`src/rtl/uart_tx_ctrl.sv`:
```
// Memory-mapped UART transmitter: CPU writes bytes into a small FIFO
// (DATA register); a serializer sends 8N1 frames on o_tx. STATUS reports FIFO/serializer/overflow.
module uart_tx_ctrl #(
  parameter logic [15:0] BASE_ADDR    = 16'h0F00,
  parameter int unsigned CLKS_PER_BIT = 16,
  parameter int unsigned FIFO_DEPTH   = 8
) (
  input  logic        i_clk,
  input  logic        i_rst,
  input  logic [15:0] i_addr,
  input  logic        i_rw,
  input  logic [7:0]  i_din,
  output logic [7:0]  o_dout,
  output logic        o_sel,
  output logic        o_tx,
  output logic        o_busy
);

  localparam int unsigned AW        = $clog2(FIFO_DEPTH);
  localparam logic [15:0] STAT_ADDR = BASE_ADDR + 16'd1;
  localparam logic [15:0] CNT_LAST  = 16'(CLKS_PER_BIT - 1);
  localparam logic [AW:0] DEPTH     = FIFO_DEPTH[AW:0];

  typedef enum logic [1:0] {S_IDLE, S_START, S_DATA, S_STOP} state_t;

  logic [7:0]    mem_q [FIFO_DEPTH];
  logic [AW-1:0] wr_ptr_q, wr_ptr_d, rd_ptr_q, rd_ptr_d;
  logic [AW:0]   count_q, count_d;
  logic          ovf_q, ovf_d;
  logic [7:0]    dout_q, dout_d;
  state_t        state_q, state_d;
  logic [15:0]   baud_q, baud_d;
  logic [2:0]    bit_q, bit_d;
  logic [7:0]    shift_q, shift_d;
  logic          tx_q, tx_d;

  logic sel_data, sel_stat, full, empty, pop, wr_data, push, ovf_hit;
  logic [7:0] status;

  assign sel_data = (i_addr == BASE_ADDR);
  assign sel_stat = (i_addr == STAT_ADDR);
  assign o_sel    = sel_data | sel_stat;

  assign full  = (count_q == DEPTH);
  assign empty = (count_q == '0);

  // Pop decision uses the registered count, so a byte pushed into an empty FIFO waits one edge.
  assign pop     = (state_q == S_IDLE) && !empty;
  assign wr_data = !i_rw && sel_data;
  assign push    = wr_data && (!full || pop);
  assign ovf_hit = wr_data && full && !pop;

  assign status = {ovf_q, 4'b0000, (state_q != S_IDLE), empty, full};

  always_comb begin
    wr_ptr_d = wr_ptr_q;
    rd_ptr_d = rd_ptr_q;
    count_d  = count_q;
    ovf_d    = ovf_q;
    dout_d   = dout_q;
    if (push) wr_ptr_d = wr_ptr_q + 1'b1;
    if (pop)  rd_ptr_d = rd_ptr_q + 1'b1;
    case ({push, pop})
      2'b10:   count_d = count_q + 1'b1;
      2'b01:   count_d = count_q - 1'b1;
      default: count_d = count_q;
    endcase
    if (ovf_hit)
      ovf_d = 1'b1;
    else if (!i_rw && sel_stat && i_din[7])
      ovf_d = 1'b0;
    if (i_rw && sel_stat)
      dout_d = status;
    else if (i_rw && sel_data)
      dout_d = 8'h00;
  end

  always_comb begin
    state_d = state_q;
    baud_d  = baud_q;
    bit_d   = bit_q;
    shift_d = shift_q;
    tx_d    = tx_q;
    case (state_q)
      S_IDLE: begin
        tx_d = 1'b1;
        if (pop) begin
          shift_d = mem_q[rd_ptr_q];
          baud_d  = '0;
          bit_d   = '0;
          tx_d    = 1'b0;
          state_d = S_START;
        end
      end
      S_START: begin
        if (baud_q == CNT_LAST) begin
          baud_d  = '0;
          tx_d    = shift_q[0];
          state_d = S_DATA;
        end else begin
          baud_d = baud_q + 16'd1;
        end
      end
      S_DATA: begin
        if (baud_q == CNT_LAST) begin
          baud_d = '0;
          if (bit_q == 3'd7) begin
            tx_d    = 1'b1;
            state_d = S_STOP;
          end else begin
            bit_d   = bit_q + 3'd1;
            shift_d = {1'b0, shift_q[7:1]};
            tx_d    = shift_q[1];
          end
        end else begin
          baud_d = baud_q + 16'd1;
        end
      end
      S_STOP: begin
        if (baud_q == CNT_LAST) begin
          baud_d  = '0;
          state_d = S_IDLE;
        end else begin
          baud_d = baud_q + 16'd1;
        end
      end
      default: state_d = S_IDLE;
    endcase
  end

  always_ff @(posedge i_clk) begin
    if (i_rst) begin
      wr_ptr_q <= '0;
      rd_ptr_q <= '0;
      count_q  <= '0;
      ovf_q    <= 1'b0;
      dout_q   <= '0;
      state_q  <= S_IDLE;
      baud_q   <= '0;
      bit_q    <= '0;
      shift_q  <= '0;
      tx_q     <= 1'b1;
    end else begin
      wr_ptr_q <= wr_ptr_d;
      rd_ptr_q <= rd_ptr_d;
      count_q  <= count_d;
      ovf_q    <= ovf_d;
      dout_q   <= dout_d;
      state_q  <= state_d;
      baud_q   <= baud_d;
      bit_q    <= bit_d;
      shift_q  <= shift_d;
      tx_q     <= tx_d;
    end
  end

  always_ff @(posedge i_clk) begin
    if (!i_rst && push) mem_q[wr_ptr_q] <= i_din;
  end

  assign o_dout = dout_q;
  assign o_tx   = tx_q;
  assign o_busy = !empty || (state_q != S_IDLE);

endmodule

```
`config.mk`:
```
export PLATFORM = ihp-sg13g2
export DESIGN_NAME = uart_tx_ctrl
export DESIGN_NICKNAME = d
export VERILOG_FILES = /design/src/rtl/uart_tx_ctrl.sv
export SDC_FILE = /design/constraint.sdc
export NUM_CORES = 1
export LEC_CHECK = 0
export ABC_AREA = 1
export ABC_CLOCK_PERIOD_IN_PS = 1800
export BUFFER_PORTS_ARGS = -buffer_cell sg13g2_buf_2
export CAP_MARGIN = 25
export CELL_PAD_IN_SITES_DETAIL_PLACEMENT = 1
export CELL_PAD_IN_SITES_GLOBAL_PLACEMENT = 1
export CORE_MARGIN = 35
export CORE_UTILIZATION = 30
export DETAILED_ROUTE_END_ITERATION = 12
export GPL_ROUTABILITY_DRIVEN = 0
export PLACE_DENSITY_LB_ADDON = 0.3
export SETUP_SLACK_MARGIN = 0.05
export SLEW_MARGIN = 15
export SYNTH_ARGS = -nofsm -noshare
export SYNTH_HDL_FRONTEND = slang
export SYNTH_SLANG_ARGS = --single-unit
```
`constraint.sdc`:
```
create_clock -name i_clk -period 1.8 [get_ports i_clk]
set_input_delay 0.18 -clock i_clk [delete_from_list [all_inputs] [get_ports i_clk]]
set_output_delay 0.18 -clock i_clk [all_outputs]
set_load 0.02 [all_outputs]
```
* Word level (Yosys, flattened, before mapping) *
Memories as Yosys holds them, arrays and structs flattened. A register that Yosys moved wholly into a read port is not among the register bits.
Cells that the tools add are included.

storage, ports and cells
  input port bits = 27
  flip-flop bits (word level) = 45
  memories = 1
  memory bits (writable) = 64
  logic and storage cells = 94
  output and inout bits = 11

memory list
  memory  words  width  rd ports  clocked after memory_dff  write ports  line  source
  mem_q   8      8      1         1                         1            26    logic [7:0] mem_q [FIFO_DEPTH];

operators by class
  equality and inequality tests = 16
  mux-type cells = 31
  add/sub/neg operators = 6
  reductions and logical operators = 29
  bitwise operators = 1

operators by type and width
  cell                   number
  $mux 8                 5
  $eq 16x12->1 const B   2
  $mux 16                2
  $pmux 16 s2            1
  $add 16x1->16 const B  1
  $eq 16x4->1 const B    1
  $pmux 8 s2             1
  $mux 3                 5
  $ne 2x2->1 const B     6
  $logic_and 1x1->1      10
  $mux 2                 5
  $reduce_bool 2->1      5
  $add 3x1->3 const B    3
  $mux 1                 8
  $pmux 2 s4             1
  $pmux 4 s2             1
  $eq 2x2->1 const B     3
  $pmux 3 s2             1
  $logic_not 1->1        5
  $reduce_and 5->1       1
  $add 4x1->4 const B    1
  $eq 2x1->1 const B     2
  $eq 4x4->1 const B     1
  $logic_not 4->1        1
  other kinds (10)       11

* Depth between registers and ports, before layout *
Gate-level depths: netlist (run 1).

  depth after elaboration = 8
  gate-level depth with buffers = 13
  depth with buffers taken out = 12

* Worst setup path before layout (run 1) *
Ideal clock, no wire load.

  path type = reg-to-reg
  start point = register state_q[0]
  end point = memory mem_q[2][1]
  stages on the path, launching flop included = 12
  arrival time = 1.229 ns
  setup slack = 0.444 ns
  path buffers = 2
  path through = dfrbpq_1 > nor2_1 > inv_2 > nand2_1 > inv_1 > nor4_2 > nand2_2 > inv_1 > nand3_1 > buf_2 > buf_4 > o21ai_1

on the way
  cells in the longest elaborated chain, start to end = 7

RTL lines
  what                          line  source
  from (decl)                   31    state_t state_q, state_d;
  from (signal assigned)        149   state_q <= state_d;
  $logic_not 2->1               48    assign pop = (state_q == S_IDLE) && !empty;
  $logic_and 1x1->1             48
  $logic_or 1x1->1              50    assign push = wr_data && (!full || pop);
  $logic_and 1x1->1             50
  $logic_and 1x1->1             158   if (!i_rst && push) mem_q[wr_ptr_q] <= i_din;
  $mux 1                        158
  $mux 1 (implied by the code)  158
  to (decl)                     26

No other way between the ends.

* Final worst setup path (run 1) *
  start point = register state_q[0]
  end point = memory mem_q[5][2]

The elaborated chain is that of the path after synthesis.

==> results of run 1 <==
[flip-flops by register name, summed over array words and instances, names as in the netlist, named ones only]
signal,count
o_tx,1
bit_q,3
shift_q,8
mem_q,64
rd_ptr_q,3
count_q,4
o_dout,4
ovf_q,1
wr_ptr_q,3
baud_q,16
state_q,2
[cell families after synthesis]
| group | Yosys count |
|---|---|
| XOR/XNOR | 1 |
| AND/OR/NAND/NOR | 264 |
| other | 2 |
| multiplexers | 6 |
| AO/OA/AOI/OAI | 182 |
| buffers and inverters | 113 |
| flip-flops | 112 |
[power breakdown]
group	switching (mW)	internal, mW
Sequential	0.0870	3.56
Clock	0.713	1.33
Combinational	0.831	0.405
[stage by stage]
stage                     cell area (um^2)  total power, mW
after CTS                            12200             7.02
after floorplan                      11000             4.50
final                                12200             6.93
after global routing                 12200             7.27
after global placement               11400             4.91
after detailed placement             11400             4.93
[worst max-delay path, stage by stage (launching register included)]
cell      delay [ps]
dfrbpq_1         220
nor2_2           140
inv_2             50
nand2_1           90
inv_1             70
nor4_2           160
buf_1            140
nand4_1          240
buf_1            210
o21ai_1          110
[layout make-up]
cell class	instances	area (um^2)
Clock buffer	17	749
Fill cell	2441	21300
Inverter	74	405
Multi-Input combinational cell	453	3980
Sequential cell	112	5490
Tie cell	116	842
Timing Repair Buffer	87	731
[placed cells by master, fill, tap and decap left out, drive strengths merged]
master / netlist / final
nand2: 125 / 125
dfrbpq: 112 / 112
tiehi: 1 / 112
o21ai: 107 / 107
buf: 39 / 104
inv: 74 / 74
a21oi: 59 / 59
nor2: 53 / 53
nand3: 29 / 29
nor3: 17 / 17
nand2b: 14 / 14
a22oi: 14 / 14
nand4: 12 / 12
mux2: 6 / 6
nor2b: 5 / 5
nor4: 5 / 5
and2: 4 / 4
tielo: 1 / 4
a221oi: 2 / 2
xnor2: 1 / 1
[what timing repair did]
action / 4_1_cts / 5_1_grt
endpoints found under the setup margin: 0 / 49
setup buffers: 0 / 2
resized for setup: 0 / 3
[final timing paths]
kind,start,end,slack (ps),depth (start not counted)
max reg2reg,state_q[0],mem_q[5][2],250,9
max,state_q[0],mem_q[5][2],250,9
min,i_din[6],mem_q[4][6],50,3
min reg2reg,rd_ptr_q[2],flip-flop,280,1
[routing by layer]
layer   global-route usage  up-vias
Metal5                   0        -
Metal4                   0        2
Metal3              0.0755       16
Metal2              0.0953     2003
Metal1                   -     2583
==> flow_summary_export.csv, run 1 <==
group,metric,value,unit
outcome,status,"complete, but fails checks",
outcome,violations,"fanout limit",
logic_synthesis,synth_cell_types,28,
logic_synthesis,synth.area.top_cells,"dfrbpq_1 (54%), o21ai_1 (9.5%), nand2_1 (8.5%)",
global_route,antenna_found_initial,0,
timing,setup_tns,0,ps
pwr,p_leak,1300,nW
logic_synthesis,yosys.area.top_type,"dfrbpq_1",
timing,rsz0062_at_grt,"false",
cts,cts_tree,"built",
timing,slew_headroom,0.890,
layout,utilization,0.365,
detailed_routing,drc,0,
logic_synthesis,synthXorXnorAreaFrac,0.00142,
layout,finalNonFillerCells,859,
placement,hpwlAfterDp,16.0,mm
timing,clock.fmax,0.644,GHz
layout,area_delta_synth_final,19.5,%
setup_path,critPathMaxFanout,8,
logic_synthesis,yosys_warnings,1,
floorplanning,die_area,0.0647,mm^2
floorplanning,boundaryPins,38,
logic_synthesis,synth_cells,680,
timing,hold_viol,0,
logic_synthesis,synth_sequential_area_ratio,0.538,
cts,cts_max_level,4,
cts,clk_path_buf_depth,2,
global_route,grt_pass1_vias,5008,
timing,holdWs,49.7,ps
layout,diodes,0,
setup_path,cp-start-kind,"flip-flop",
pwr,power.density,568,mW/mm^2
logic_synthesis,yosysMostFrequentCell,"nand2_1",
timing,period_share,0.862,
run,cap_violations,0,
logic_synthesis,synth_comb_area_leader,"simple AND/OR/NAND/NOR gates",
layout,final_nets,888,
floorplanning,taps,0,
detailed_routing,wl_metal2,10.6,mm
global_route,grt_first_pass_wirelength,32.0,mm
setup_path,worstPathArrival,1720,ps
logic_synthesis,synth_flop_cell,"dfrbpq_1",
global_route,grt_max_degree,17,
detailed_routing,metal4_length,76,um
timing,layout_setup_ws,248,ps
cts,numCtsBuffers,17,
floorplanning,die_w,254,um
logic_synthesis,synth_seq_cells,112,
floorplanning,die_h,254,um
detailed_routing,route.metal3.wl,9.77,mm
detailed_routing,vias,4604,
setup_path,end_kind,"flip-flop",
logic_synthesis,netlist_area,0.0102,mm^2
logic_synthesis,yosys.area_share.simple,0.212,
timing,slew_violations,0,
floorplanning,num_rows,48,
floorplanning,core,0.0334,mm^2
timing,skew,5.87,ps
detailed_routing,vias_per_cell,5.36,
cts,clk_pin_slew,30,ps
cts,clkSinkCount,112,
pwr,vdd_drop_max,12.1,mV
placement,place_ws,107,ps
global_route,overflow,0,
logic_synthesis,avgSynthCellArea,15.0,um^2
setup_path,worst_ep_required_time,1970,ps
global_route,track_usage,0.0423,
placement,dp.cells,840,
layout,layout-drive-gt1-share,0.0827,
logic_synthesis,synth-compound-area-share,0.165,
timing,finalCriticalPeriod,1550,ps
placement,io_buffers,33,
setup_path,crit_type,"reg -> reg",
detailed_routing,top_layer,"Metal5",
timing,worst_slew_pin_slew,275,ps
timing,drv_fanout,1,
detailed_routing,drt-initial-drc-count,143,
floorplanning,initial_core_util,0.305,
worst_hold_path,hp-class,"in -> reg",
cts,clk_latency,300,ps
detailed_routing,routed_wl,20.4,mm
cts,root_buffer,"buf_8",
detailed_routing,dr.pass1.iters,5,
logic_synthesis,netlist.area_leader.share,0.538,
logic_synthesis,yosys-mux-area-fraction,0.0107,
timing,setup_violations,0,
logic_synthesis,yosys-top-cells-count,"nand2_1 (120), dfrbpq_1 (112), o21ai_1 (107), inv_1 (73), a21oi_1 (59)",
detailed_routing,postRouteAntennaNets,0,
detailed_routing,routedWlPerCell,23.8,um
cts,hold_buffers,0,
Note: power is estimated with default switching activity, not from simulation.
==> run 2: changes to the inputs <==
--- a/config.mk
+++ b/config.mk
@@ -5,7 +5,7 @@
 export SDC_FILE = /design/constraint.sdc
 export NUM_CORES = 1
 export LEC_CHECK = 0
-export ABC_AREA = 1
+export ABC_AREA = 0
 export ABC_CLOCK_PERIOD_IN_PS = 1800
 export BUFFER_PORTS_ARGS = -buffer_cell sg13g2_buf_2
 export CAP_MARGIN = 25
==> flow_summary_export.csv, run 2 <==
group,metric,value,unit
logic_synthesis,netlist.area_leader.share,0.531,
timing,period_share,0.860,
detailed_routing,dr.pass1.iters,4,
setup_path,critPathTopFamily,"simple AND/OR/NAND/NOR gates",
cts,clk_latency,300,ps
cts,cts_max_level,4,
cts,clkSinkCount,112,
floorplanning,initial_core_util,0.308,
worst_hold_path,hp-start,"i_rst",
setup_path,crit_start,"count_q[0]",
pwr,p_leak,1360,nW
global_route,metal3_usage,0.0610,
placement,hpwlAfterDp,13.7,mm
setup_path,worstPathArrival,1730,ps
logic_synthesis,yosys.area.top_type,"dfrbpq_1",
logic_synthesis,yosys_warnings,1,
outcome,status,"complete, but fails checks",
logic_synthesis,synth_cells,483,
layout,seqCellArea,0.00549,mm^2
logic_synthesis,yosysMostFrequentCell,"dfrbpq_1",
layout,final_area,0.0120,mm^2
pwr,total_power,6.46,mW
timing,slew_headroom,0.833,
logic_synthesis,yosys-top-cells-count,"dfrbpq_1 (112), mux2_1 (100), nor2_1 (35), buf_1 (30), nand3_1 (22)",
timing,worst_slew_pin_slew,418,ps
floorplanning,boundaryPins,38,
logic_synthesis,avgSynthCellArea,21.4,um^2
layout,multi_input_area,0.00433,mm^2
logic_synthesis,netlist_area,0.0103,mm^2
logic_synthesis,synth_cell_types,34,
floorplanning,core,0.0336,mm^2
layout,reg_top3,"mem_q: 64 flops, baud_q: 16 flops, shift_q: 8 flops",
floorplanning,die_h,256,um
timing,clock.fmax,0.646,GHz
cts,clk_path_buf_depth,2,
worst_hold_path,hp-class,"in -> reg",
layout,final_cell_mix,"dfrbpq_1 (112), tiehi (112), mux2_1 (100)",
logic_synthesis,synth_sequential_area_ratio,0.531,
timing,setup_violations,0,
setup_path,r2r_slack,250,ps
cts,numCtsBuffers,17,
global_route,overflow,0,
global_route,grt_max_degree,17,
cts,hold_buffers,0,
timing,hold_viol,0,
layout,layout-drive-gt1-share,0.102,
timing,slew_violations,0,
cts,cts-resized-gates,0,
global_route,grt_busiest_layer,"Metal2",
global_route,grt_pass1_vias,4078,
layout,final_nets,656,
pwr,vdd_drop_max,6.38,mV
logic_synthesis,synth_flop_cell,"dfrbpq_1",
global_route,antenna_found_initial,0,
worst_hold_path,min_path_cells,2,
logic_synthesis,synth_seq_cells,112,
global_route,metal4_usage,0.000456,
cts,cts_setup_buffers,0,
outcome,violations,"fanout limit",
setup_path,critPathMaxFanout,8,
timing,setup_tns,0,ps
setup_path,worstSetupPathDepth,5,
setup_path,critPathMaxStageDelay,410,ps
setup_path,end_kind,"flip-flop",
layout,utilization,0.357,
setup_path,worst_path_max_delay_cell,"and4_1",
layout,area_delta_synth_final,16.1,%
cts,clk_pin_slew,30,ps
global_route,grt_first_pass_wirelength,28.6,mm
floorplanning,taps,0,
setup_path,worst_ep_required_time,1980,ps
placement,placed_area,0.0113,mm^2
setup_path,path_buf_inv,0,
setup_path,path_cells,"nor3_1 -> and3_1 -> nor4_2 -> and4_1 -> mux2_1",
setup_path,cp-start-kind,"flip-flop",
detailed_routing,postRouteAntennaNets,0,
layout,largest-register,"mem_q",
floorplanning,die_area,0.0654,mm^2
global_route,track_usage,0.0382,
detailed_routing,routedWlPerCell,29.0,um
run,cap_violations,0,
detailed_routing,drt-initial-drc-count,115,
floorplanning,die_w,256,um
placement,io_buffers,33,
layout,largest_reg_flops,64,
detailed_routing,routed_wl,18.2,mm
setup_path,reg2reg_depth,5,
detailed_routing,drc,0,
timing,skew,5.12,ps
setup_path,crit_type,"reg -> reg",
logic_synthesis,synth.area.top_cells,"dfrbpq_1 (53%), mux2_1 (18%), mux4_1 (5.9%)",
pwr,power.density,538,mW/mm^2
layout,diodes,0,
cts,cts_tree,"built",
detailed_routing,vias_per_cell,5.80,
global_route,metal2_usage,0.0946,
timing,drv_fanout,1,
detailed_routing,vias,3637,
cts,root_buffer,"buf_8",
timing,rsz0062_at_grt,"false",
layout,n_fill_cell,2263,
timing,finalCriticalPeriod,1550,ps
setup_path,reg2reg_from,"count_q[0]",
floorplanning,num_rows,48,
-- run 2: changes by cell type in the layout (fill, tap and decap cells not counted), moves of 6 or more --
| cell | previous run | this run |
|---|---|---|
| and3_1 | 0 | 9 |
| a21oi_1 | 59 | 19 |
| a22oi_1 | 14 | 3 |
| nand3_1 | 29 | 22 |
| nor2_1 | 51 | 35 |
| nand2_1 | 120 | 20 |
| o21ai_1 | 107 | 6 |
| inv_1 | 73 | 5 |
| mux2_1 | 6 | 100 |
| nor2b_1 | 5 | 14 |
| nor3_1 | 13 | 7 |
| mux4_1 | 0 | 16 |
| buf_1 | 46 | 26 |
-- run 2: report_power, final --
group	total [mW]	internal (mW)	switching, mW
Combinational	0.855	0.417	0.437
Clock	2.03	1.33	0.694
Sequential	3.58	3.50	0.0873
-- run 2: layout make-up --
cell class                      instances  area share
Clock buffer                           17      0.0624
Inverter                                5     0.00227
Multi-Input combinational cell        312       0.361
Sequential cell                       112       0.457
Tie cell                              116      0.0701
Timing Repair Buffer                   65      0.0476
-- run 2: metal layers --
metal,part of all wire,wire length [um]
Metal3,0.42,7670
Metal2,0.57,10400
Metal4,0.0073,132
Metal5,0,0
-- run 2: stage by stage --
stage | hold slack [ps] | instances | worst slack, ps
after CTS | 48.2 | 627 | 222
final | 63.5 | 627 | 252
after global placement | 278 | 610 | 182
after floorplan | 263 | 597 | 474
after global routing | 53.3 | 627 | 114
after detailed placement | 292 | 610 | 140
-- run 2: logic make-up (layout without fill, tap and decap cells) --
group,Yosys count,count (layout),share of synthesized area
simple gates,158,158,0.146
mux,116,116,0.234
flops,112,112,0.531
buf+inv,57,87,0.0489
compound gates,31,31,0.0289
xor+xnor,7,7,0.00982
other cells,2,116,0.00140
-- run 2: final timing paths --
check / endpoint
setup / recovery: mem_q[4][1]
hold / removal: wr_ptr_q[0]
setup reg to reg: mem_q[4][1]
hold reg to reg: bit_q[2]
